===== src/rtl/sh_pkg.sv =====
// Shared constants and state encoding for the slot-synchronised OOK link (tx and rx sync).
package sh_pkg;
  localparam int PREAMBLE_SIZE    = 8;
  localparam int PACKET_SIZE      = 24;
  localparam int DEFAULT_INTERVAL = 10000;
  localparam int SLOT_W           = 14;

  typedef enum logic [1:0] {
    ST_IDLE     = 2'd0,
    ST_PREAMBLE = 2'd1,
    ST_DATA     = 2'd2,
    ST_DONE     = 2'd3
  } sh_state_t;
endpackage


===== src/rtl/sh_slot_timer.sv =====
// Free-running slot counter: counts 0..period-1 while enabled, flags the last cycle of each slot.
module sh_slot_timer
  import sh_pkg::*;
(
  input  logic              clk,
  input  logic              rst,
  input  logic              en,
  input  logic              clr,
  input  logic [SLOT_W-1:0] period,
  output logic              slot_end,
  output logic [SLOT_W-1:0] count
);
  assign slot_end = en && (count == period - 1'b1);

  always_ff @(posedge clk or negedge rst) begin
    if (!rst) begin
      count <= '0;
    end else if (clr) begin
      count <= '0;
    end else if (en) begin
      count <= slot_end ? '0 : count + 1'b1;
    end
  end
endmodule


===== src/rtl/sh_tx.sv =====
// OOK slot transmitter: 8 preamble pulses then 24 NRZ data bits, one bit per slot, MSB first.
module sh_tx #(
  parameter int PULSE_WIDTH      = 100,
  parameter int DEFAULT_INTERVAL = sh_pkg::DEFAULT_INTERVAL
) (
  input  logic        clk,
  input  logic        rst,
  input  logic        start,
  input  logic        abort,
  input  logic [23:0] data_in,
  input  logic [13:0] interval_in,
  output logic        tx_out,
  output logic        busy,
  output logic        tx_rdy,
  output logic        tx_done
);
  import sh_pkg::*;

  localparam logic [13:0] DEF_IVL = 14'(DEFAULT_INTERVAL);

  sh_state_t   state, state_nxt;
  logic [23:0] shift_reg;
  logic [13:0] ivl_reg, slot_cnt;
  logic [4:0]  bit_cnt;
  logic        slot_end, accept, tx_nxt, last_slot, timer_en, timer_clr;

  assign accept    = (state == ST_IDLE) && start && !abort;
  assign timer_en  = (state == ST_PREAMBLE) || (state == ST_DATA);
  assign timer_clr = !timer_en || abort;
  assign last_slot = (state == ST_PREAMBLE) ? (bit_cnt == 5'(PREAMBLE_SIZE - 1))
                                            : (bit_cnt == 5'(PACKET_SIZE - 1));

  sh_slot_timer u_slot_timer (
    .clk      (clk),
    .rst      (rst),
    .en       (timer_en),
    .clr      (timer_clr),
    .period   (ivl_reg),
    .slot_end (slot_end),
    .count    (slot_cnt)
  );

  // tx_nxt is the line level for the count/state/shift value that becomes current after this edge,
  // so the registered tx_out always lines up with slot_cnt.
  always_comb begin
    state_nxt = state;
    tx_nxt    = 1'b0;
    case (state)
      ST_IDLE: begin
        if (accept) begin
          state_nxt = ST_PREAMBLE;
          tx_nxt    = 1'b1;
        end
      end
      ST_PREAMBLE: begin
        if (slot_end && last_slot) begin
          state_nxt = ST_DATA;
          tx_nxt    = shift_reg[23];
        end else if (slot_end) begin
          tx_nxt = 1'b1;
        end else begin
          tx_nxt = ({18'd0, slot_cnt} + 32'd1) < 32'(PULSE_WIDTH);
        end
      end
      ST_DATA: begin
        if (slot_end && last_slot) state_nxt = ST_DONE;
        else if (slot_end)         tx_nxt = shift_reg[22];
        else                       tx_nxt = shift_reg[23];
      end
      ST_DONE: state_nxt = ST_IDLE;
      default: state_nxt = ST_IDLE;
    endcase
    if (abort) begin
      state_nxt = ST_IDLE;
      tx_nxt    = 1'b0;
    end
  end

  always_ff @(posedge clk or negedge rst) begin
    if (!rst) state <= ST_IDLE;
    else      state <= state_nxt;
  end

  always_ff @(posedge clk or negedge rst) begin
    if (!rst) begin
      tx_out    <= 1'b0;
      shift_reg <= '0;
      ivl_reg   <= DEF_IVL;
      bit_cnt   <= '0;
    end else begin
      tx_out <= tx_nxt;
      if (accept) begin
        shift_reg <= data_in;
        ivl_reg   <= ({18'd0, interval_in} < 32'(2 * PULSE_WIDTH)) ? DEF_IVL : interval_in;
      end else if ((state == ST_DATA) && slot_end) begin
        shift_reg <= {shift_reg[22:0], 1'b0};
      end
      if (state_nxt != state) bit_cnt <= '0;
      else if (slot_end)      bit_cnt <= bit_cnt + 1'b1;
    end
  end

  // Gated by rst so no accept strobe can escape while reset holds the FSM in IDLE.
  assign tx_rdy  = accept && rst;
  assign busy    = (state != ST_IDLE);
  assign tx_done = (state == ST_DONE) && !abort;
endmodule


===== config.mk =====
export PLATFORM = ihp-sg13g2
export DESIGN_NAME = sh_tx
export DESIGN_NICKNAME = d
export VERILOG_FILES = /design/src/rtl/sh_pkg.sv /design/src/rtl/sh_slot_timer.sv /design/src/rtl/sh_tx.sv
export SDC_FILE = /design/constraint.sdc
export NUM_CORES = 1
export LEC_CHECK = 0
export ABC_CLOCK_PERIOD_IN_PS = 3800
export CORE_AREA = 20 20 130 133
export CTS_BUF_LIST = sg13g2_buf_16
export DETAILED_ROUTE_END_ITERATION = 8
export DIE_AREA = 0 0 150 153
export DONT_BUFFER_PORTS = 1
export GPL_TIMING_DRIVEN = 0
export PLACE_DENSITY = 0.8
export SLEW_MARGIN = 5
export SYNTH_ARGS = -nofsm -noshare
export SYNTH_HDL_FRONTEND = slang
export SYNTH_SLANG_ARGS = --single-unit

===== constraint.sdc =====
create_clock -name clk -period 3.8 [get_ports clk]
set_input_delay 0.95 -clock clk [delete_from_list [all_inputs] [get_ports clk]]
set_output_delay 0.95 -clock clk [all_outputs]
set_load 0.03 [all_outputs]

After elaboration in Yosys (flattened, before gate mapping)
Index checks and enable logic that the tools add are counted.
- register bits: 60
- input bits: 42
- output and inout port bits: 4
- add/sub/neg operators: 4
- magnitude comparators: 2
- eq/ne operators: 7
- mux-type cells: 21
- reduce and logical (&&, ||, !) cells: 16
- operators by type and width (cell ; number):
    $mux W14 ; 4
    $mux W24 ; 2
    $add A14 B1 Y15 const B ; 1
    $lt A15 B7 Y1 const B ; 1
    $add A14 B1 Y14 const B ; 1
    $eq A14 B14 Y1 ; 1
    $lt A14 B8 Y1 const B ; 1
    $sub A14 B1 Y14 const B ; 1
    $mux W5 ; 2
    $mux W2 ; 4
    $pmux W2 S4 ; 1
    $reduce_bool A2 Y1 ; 4
    $logic_and A1 B1 Y1 ; 7
    $mux W1 ; 7
    $add A5 B1 Y5 const B ; 1
    $eq A5 B3 Y1 const B ; 1
    $eq A5 B5 Y1 const B ; 1
    $eq A2 B2 Y1 const B ; 2
    $pmux W1 S3 ; 1
    $eq A2 B1 Y1 const B ; 1
    $logic_not A1 Y1 ; 2
    $logic_not A2 Y1 ; 1
    $logic_or A1 B1 Y1 ; 2
    $ne A2 B2 Y1 ; 1

Depth between registers and ports, before layout
Gate-level depths: netlist of run 1.
- depth in word-level cells: 9
- depth in mapped cells: 10
- mapped depth without buffers: 7

By module
From an unflattened synthesis of run 1, not the netlist that was laid out.
- cell total of the unflattened synthesis: 360
- area, all modules: 6032.1 µm²
- modules (own cells, without submodules) (module ; instances ; cells an instance ; area each (µm²) ; sequential area each (µm²)):
    sh_tx ; 1 ; 235 ; 4038.1 ; 2253.5
    sh_slot_timer ; 1 ; 125 ; 1994.0 ; 685.8

Least setup slack after synthesis of run 1
OpenSTA, ideal clock, no wires.
- path kind: in2out
- start point: input abort
- end point: output tx_rdy
- arrival time: 1566 ps
- data required time: 2850 ps
- setup slack: 1284 ps
- stages on the path: 5
- buffers on the path: 2
- cell sequence: nand2b_1 nor2_1 buf_1 buf_1 and2_1
- word-level cells in the longest chain between the ends: 3
- RTL lines (element ; RTL line ; source):
    start, declared ; sh_tx.sv:9 ; input logic abort,
    $logic_not A1 Y1 ; sh_tx.sv:27 ; assign accept = (state == ST_IDLE) && start && !abort;
    $logic_and A1 B1 Y1 ; sh_tx.sv:27 ;
    $logic_and A1 B1 Y1 ; sh_tx.sv:104 ; assign tx_rdy = accept && rst;
    end, declared ; sh_tx.sv:14 ; output logic tx_rdy,
Every way passes these cells.

Final worst setup path of run 1
Same ends and word-level chain as after synthesis.

==> results.py, run 1 <==
metrics = {
    "setup_path": {
        "end_kind": "primary output",
        "r2r-start": "ivl_reg[0]",
        "crit_type": "in -> out",
        "crit_top_cell": "buf_1",
        "crit_start": "abort",
        "max_stage_delay_ns": 0.22,
        "critPathMaxFanout": 8,
        "path_buf_inv": 3,
        "startpoint_type": "primary input",
        "cp_top_family": "buffers and inverters",
        "required_ns": 2.85,
        "critPathArrivalTime_ns": 1.85,
        "worstPathCellList": "nand2b_1 -> nor2_1 -> buf_1 -> buf_1 -> buf_1 -> and2_1",
        "crit_slowest_cell": "and2_1",
    },
    "logic_synthesis": {
        "yosys.area_share.simple_pct": 25.2,
        "syn_area_sq_um": 6980,
        "synth_cell_types": 35,
        "synth_seq_cells": 60,
        "ys_warn_count": 1,
        "ys.flop_type": "dfrbpq_1",
        "synth.area.mux_share_pct": 2.16,
        "synth_xor_area_share_pct": 5.41,
        "syn_avg_cell_area_sq_um": 14.7,
        "syn-instance-count": 475,
        "synth-compound-area-share_pct": 15.8,
        "synth_fp_nets": 517,
        "synth-seq-area-share_pct": 42.1,
        "synth_comb_area_leader": "simple AND/OR/NAND/NOR gates",
    },
    "routing": {
        "route.metal3.wl_mm": 6.01,
        "totalWireLength_mm": 14.1,
        "num_vias": 3638,
        "dr.pass1.iters": 5,
        "drc": 0,
        "wl_metal2_mm": 7.18,
        "wl_metal4_microns": 914,
        "postRouteAntennaNets": 0,
        "avgViaCountPerCell": 7.01,
        "routedWlPerCell_microns": 27.2,
        "first_iter_violations": 403,
    },
    "placed_design": {
        "place_area_sq_um": 7150,
        "io_buffer_count": 0,
        "gp_congestion": 0.499,
        "post-dp-hpwl_mm": 10.1,
        "place_ws_ns": 1.01,
    },
    "cts": {
        "max-clock-path-buffers": 2,
        "hold_buffers": 0,
        "cts_root_buf": "buf_16",
        "cts_htree_levels": 4,
        "post_cts_resized": 0,
        "cts_sinks": 60,
        "clk_latency_ns": 0.21,
        "cts_tree": "built",
        "cts_setup_buffers": 0,
        "clk_pin_slew_ns": 0.02,
        "cts_made_buffers": 17,
    },
    "timing": {
        "drv_slew": 0,
        "worst_slack_ns": 1.00,
        "max_freq_ghz": 0.357,
        "fin_crit_sh_pct": 73.7,
        "drv_fanout": 1,
        "worst_pin_slew_ns": 0.477,
        "hold_viol_final": 0,
        "slew_headroom_pct": 81.0,
        "finalSetupViolCount": 0,
        "period_minus_slack_ns": 2.80,
        "fin_setup_tns_ns": 0,
        "skew_ns": 0.00592,
        "rsz0062_at_grt": "false",
    },
    "global_routing": {
        "grt_max_degree": 62,
        "antenna_found_initial": 0,
        "grt_overflow": 0,
        "grt_pass1_vias": 3576,
        "track_usage_pct": 8.77,
        "grt_pass1_wl_mm": 22.9,
    },
    "worst_hold_path": {
        "worstHoldStart": "shift_reg[12]",
        "hp-class": "reg -> reg",
    },
    "layout": {
        "final_cell_area_sq_um": 7940,
        "layout_commonest_cell": "dfrbpq_1",
        "area_growth_pct": 13.8,
        "final_cell_mix": "dfrbpq_1 (60), inv_1 (49), buf_1 (47)",
        "fin_nets": 559,
        "largest_register_ffs": 24,
        "drive_gt1_share_pct": 10.4,
        "n_antenna_cell": 0,
    },
    "run_status": {
        "outcome": "finished with violations",
        "violations": "max-fanout violations",
    },
    "flow_run": {
        "drv_cap": 0,
    },
    "pwr": {
        "p_leak_nw": 308,
        "vdd_drop_max_v": 0.00537,
        "powerDensity_nw_per_um2": 256,
    },
    "floorplanning": {
        "die_w_microns": 150,
        "die_h_microns": 153,
        "dieArea_sq_um": 23000,
        "tapCellCount": 0,
        "pin_count": 46,
        "start_util_pct": 58.2,
        "core-area_sq_um": 12000,
        "rows": 29,
    },
}
## per-layer routing
layer | global-route usage [%] | share of wire (%) | vias up
Metal3 | 13.6 | 43 | 199
Metal2 | 22.2 | 51 | 1646
Metal1 | - | - | 1791
Metal4 | 0.197 | 6.5 | 2
Metal5 | 0 | 0 | -
## worst register-to-register path: cells and delay by family (launching register included)
family | cells | stage delay [ns]
and+or+nand+nor | 6 | 1.12
buffers and inverters | 4 | 0.55
DFF | 1 | 0.18
AOI/OAI and AO/OA | 1 | 0.18
## cell usage after synthesis, drive strengths merged, types with 3 or more instances
cell	instances	area [sq um]
a21o	3	38.1
a21oi	32	290
a221oi	4	58.1
a22oi	32	347
and2	5	45.4
and3	6	76.2
and4	4	58.1
buf	41	399
dfrbpq	60	2940
inv	45	245
mux2	8	151
nand2	43	316
nand2b	6	54.4
nand3	8	72.6
nand3b	3	38.1
nand4	4	43.5
nor2	36	298
nor2b	12	112
nor3	14	127
nor4	31	370
o21ai	41	372
or3	4	54.4
or4	6	87.1
xnor2	16	232
xor2	10	145
## kinds of logic (layout without fill, tap and decap cells)
logic type / Yosys count / in the layout
buffers and inverters: 86 / 130
AOI/OAI and AO/OA: 112 / 112
and+or+nand+nor: 183 / 183
DFF: 60 / 60
muxes: 8 / 8
xor gates and xnor gates: 26 / 26
## power breakdown
| part | total [mW] | switching [mW] | internal, mW |
|---|---|---|---|
| registers | 0.962 | 0.0328 | 0.929 |
| logic | 0.188 | 0.107 | 0.0817 |
| clock network | 0.886 | 0.239 | 0.647 |
| total | 2.04 | 0.379 | 1.66 |
## layout make-up
type / instances / area (sq um)
multi-input combinational: 329 / 3400
clock buffer: 17 / 771
buffer: 41 / 399
fill: 576 / 4060
sequential: 60 / 2940
clock inverter: 4 / 21.8
inverter: 45 / 245
timing repair buffer: 23 / 167
## path summary, 6_finish.rpt
check | slack (ns) | cells past startpoint | end
min in group asynchronous | 0.84 | 0 | shift_reg[4]
setup / recovery | 1.0 | 6 | tx_rdy
hold reg to reg | 0.30 | 2 | shift_reg[12]
max in group asynchronous | 2.91 | 0 | bit_cnt[1]
hold / removal | 0.30 | 2 | shift_reg[12]
setup reg to reg | 1.63 | 11 | u_slot_timer.count[8]
## metrics by stage
stage                     hold WS (ns)  instances  util (%)  total power, mW
after floorplan                  0.272        475         -             1.10
after global placement           0.289        475      58.2             1.14
after detailed placement         0.293        498      59.6             1.15
after CTS                        0.301        519      66.2             2.04
after global routing             0.310        519      66.2             2.10
final                            0.303        519      66.2             2.04
No activity file was read; power rests on OpenSTA's default activity.
==> run 2: changes to the inputs <==
--- a/config.mk
+++ b/config.mk
@@ -5,11 +5,12 @@
 export SDC_FILE = /design/constraint.sdc
 export NUM_CORES = 1
 export LEC_CHECK = 0
-export ABC_CLOCK_PERIOD_IN_PS = 3800
-export CORE_AREA = 20 20 130 133
+export ABC_AREA = 1
+export ABC_CLOCK_PERIOD_IN_PS = 2800
+export CORE_AREA = 20 20 122 125
 export CTS_BUF_LIST = sg13g2_buf_16
 export DETAILED_ROUTE_END_ITERATION = 8
-export DIE_AREA = 0 0 150 153
+export DIE_AREA = 0 0 142 145
 export DONT_BUFFER_PORTS = 1
 export GPL_TIMING_DRIVEN = 0
 export PLACE_DENSITY = 0.8
==> constraint.sdc (replaced) <==
create_clock -name clk -period 2.8 [get_ports clk]
set_input_delay 0.7 -clock clk [delete_from_list [all_inputs] [get_ports clk]]
set_output_delay 0.7 -clock clk [all_outputs]
set_load 0.03 [all_outputs]
==> run 2 against run 1 <==
Net effect: the run still ends with max-fanout violations unresolved; clock power is 34% higher; largest cell class is now registers; register-to-register slack worse by 1.4 ns; first-iteration DRC count is 54% lower; sequential share of layout area is 5.6 points higher; non-clock buffer count is 29 lower; total power is 31% higher; critical path type is now reg -> reg; core utilization is 0.15 points higher; die area is 10% lower; synthesized cell count is 14% lower.
==> results.py, run 2 <==
metrics = {
    "logic_synthesis": {
        "syn-instance-count": 409,
        "syn_area_sq_um": 5930,
        "synth_top_area_share_pct": 49.6,
        "syn_avg_cell_area_sq_um": 14.5,
        "synth_fp_nets": 451,
        "yosys.cell_count.top_type": "nand2_1",
        "synth_top_area_cell": "dfrbpq_1",
        "ys_warn_count": 1,
        "ys.flop_type": "dfrbpq_1",
        "yosys-top-cells-count": "nand2_1 (68), dfrbpq_1 (60), inv_1 (58)",
        "synth_seq_cells": 60,
        "synth-seq-area-share_pct": 49.6,
        "yosys-top-cells-area": "dfrbpq_1 (50%), nand2_1 (8.3%), xnor2_1 (5.9%)",
        "synth_cell_types": 27,
    },
    "setup_path": {
        "crit_type": "reg -> reg",
        "crit_start": "ivl_reg[0]",
        "required_ns": 2.88,
        "critPathMaxFanout": 8,
        "end_kind": "flip-flop",
        "startpoint_type": "flip-flop",
        "r2r_cells": 20,
        "critPathArrivalTime_ns": 2.66,
        "endpoint": "shift_reg[20]",
        "r2r-start": "ivl_reg[0]",
        "r2r_setup_slack_ns": 0.22,
        "r2r_end": "shift_reg[20]",
    },
    "cts": {
        "cts_tree": "built",
        "clk_pin_slew_ns": 0.02,
        "cts_made_buffers": 17,
        "cts_sinks": 60,
        "cts_root_buf": "buf_16",
        "cts_htree_levels": 4,
        "max-clock-path-buffers": 2,
        "hold_buffers": 0,
        "clk_latency_ns": 0.21,
    },
    "floorplanning": {
        "tapCellCount": 0,
        "start_util_pct": 57.1,
        "die_h_microns": 145,
        "dieArea_sq_um": 20600,
        "pin_count": 46,
        "rows": 27,
        "die_w_microns": 142,
        "core-area_sq_um": 10400,
    },
    "worst_hold_path": {
        "hp-class": "reg -> reg",
    },
    "run_status": {
        "outcome": "finished with violations",
        "violations": "max-fanout violations",
    },
    "routing": {
        "postRouteAntennaNets": 0,
        "totalWireLength_mm": 10.8,
        "drc": 0,
        "dr.pass1.iters": 4,
        "routedWlPerCell_microns": 23.9,
        "first_iter_violations": 187,
        "avgViaCountPerCell": 6.23,
        "num_vias": 2816,
    },
    "global_routing": {
        "grt_pass1_vias": 2790,
        "grt_pass1_wl_mm": 17.4,
        "track_usage_pct": 7.58,
        "grt_max_degree": 62,
        "grt_overflow": 0,
        "antenna_found_initial": 0,
    },
    "placed_design": {
        "place_area_sq_um": 6030,
        "post-dp-hpwl_mm": 7.75,
        "io_buffer_count": 0,
        "gp_congestion": 0.537,
    },
    "layout": {
        "final_cell_mix": "nand2_1 (68), inv_1 (62), dfrbpq_1 (60)",
        "n_antenna_cell": 0,
        "nFillCells": 476,
        "drive_gt1_share_pct": 7.08,
        "area_growth_pct": 16.2,
        "fin_nets": 492,
        "fin_util_pct": 66.3,
        "layout_commonest_cell": "nand2_1",
        "largest_register_ffs": 24,
        "final_cell_area_sq_um": 6890,
    },
    "timing": {
        "drv_fanout": 1,
        "drv_slew": 0,
        "slew_headroom_pct": 82.8,
        "worst_pin_slew_ns": 0.432,
        "fin_crit_sh_pct": 92.3,
        "max_freq_ghz": 0.387,
        "finalSetupViolCount": 0,
        "skew_ns": 0.00399,
        "period_minus_slack_ns": 2.58,
        "hold_viol_final": 0,
    },
    "pwr": {
        "p_leak_nw": 270,
        "vdd_drop_max_v": 0.00664,
        "p_total_mw": 2.68,
        "powerDensity_nw_per_um2": 388,
    },
    "flow_run": {
        "drv_cap": 0,
    },
}
-- run 2: changes by cell type after synthesis, sizes merged, moves of 8 or more --
cell / delta
nand2: +28
a22oi: -17
nand3: +20
inv: +15
buf: -28
o21ai: -18
xnor2: +8
mux2: -8
nor4: -30
-- run 2: report_power, final --
part	internal [mW]	switching (mW)
Sequential	1.27	0.0358
Clock	0.877	0.314
Combinational	0.0755	0.103
-- run 2: worst min-delay path by stage --
stage	end	cells past startpoint	from
3_3_place_gp	shift_reg[5]	2	shift_reg[5]
5_1_grt	shift_reg[13]	2	shift_reg[13]
3_5_place_dp	shift_reg[5]	2	shift_reg[5]
2_1_floorplan	shift_reg[8]	2	shift_reg[8]
6_report	ivl_reg[13]	2	ivl_reg[13]
4_1_cts	ivl_reg[13]	2	ivl_reg[13]
-- run 2: metal layers --
metal   up-vias  routed length [microns]  GRT usage [%]
Metal5        -                        0              0
Metal1     1459                        -              -
Metal3       95                     4530           11.3
Metal4        0                      602          0.266
Metal2     1262                     5660           19.8
-- run 2: timing repair --
action                     4_1_cts  5_1_grt
setup endpoints to repair        0       10
gates resized for setup          0        0
setup buffers                    0        8
-- run 2: cell type report --
cell class	count	area (sq um)	share of cell area, %
multi-input cells	276	2560	37.1
flip-flops and latches	60	2940	42.7
plain buffers	13	98.0	1.42
clock inverters	4	21.8	0.316
inverters	60	334	4.85
repair buffers	22	167	2.42
clock buffers	17	771	11.2
-- run 2: cell families (layout without fill, tap and decap cells) --
logic type / after synthesis / count (layout) / share of synthesized area (%)
buffers and inverters: 73 / 116 / 7.28
flip-flops: 60 / 60 / 49.6
AND/OR/NAND/NOR: 183 / 183 / 25.8
XOR/XNOR: 27 / 27 / 6.61
AO/OA/AOI/OAI: 66 / 66 / 10.8
-- run 2: critical path, cell delays in order, from the launching register on --
cell	delay, ns
dfrbpq_1	0.22
nor2_2	0.09
nand4_1	0.13
buf_4	0.11
nor3_2	0.15
nand3_1	0.21
buf_1	0.12
nor2_2	0.06
nand3_1	0.13
nand2_1	0.08
nand2_1	0.06
nand2_1	0.04
nand3_1	0.09
nor2_2	0.13
nand2_2	0.12
inv_4	0.04
buf_1	0.18
buf_2	0.14
buf_1	0.16
a21oi_1	0.09
a22oi_1	0.08
-- run 2: metrics by stage --
step                      worst slack [ns]  instances  hold slack (ns)  setup TNS, ns
after global routing               -0.0182        452            0.304        -0.0364
after global placement               0.546        409            0.281              0
after CTS                            0.152        444            0.299              0
after floorplan                      0.763        409            0.268              0
final                                0.216        452            0.297              0
after detailed placement             0.178        423            0.282              0
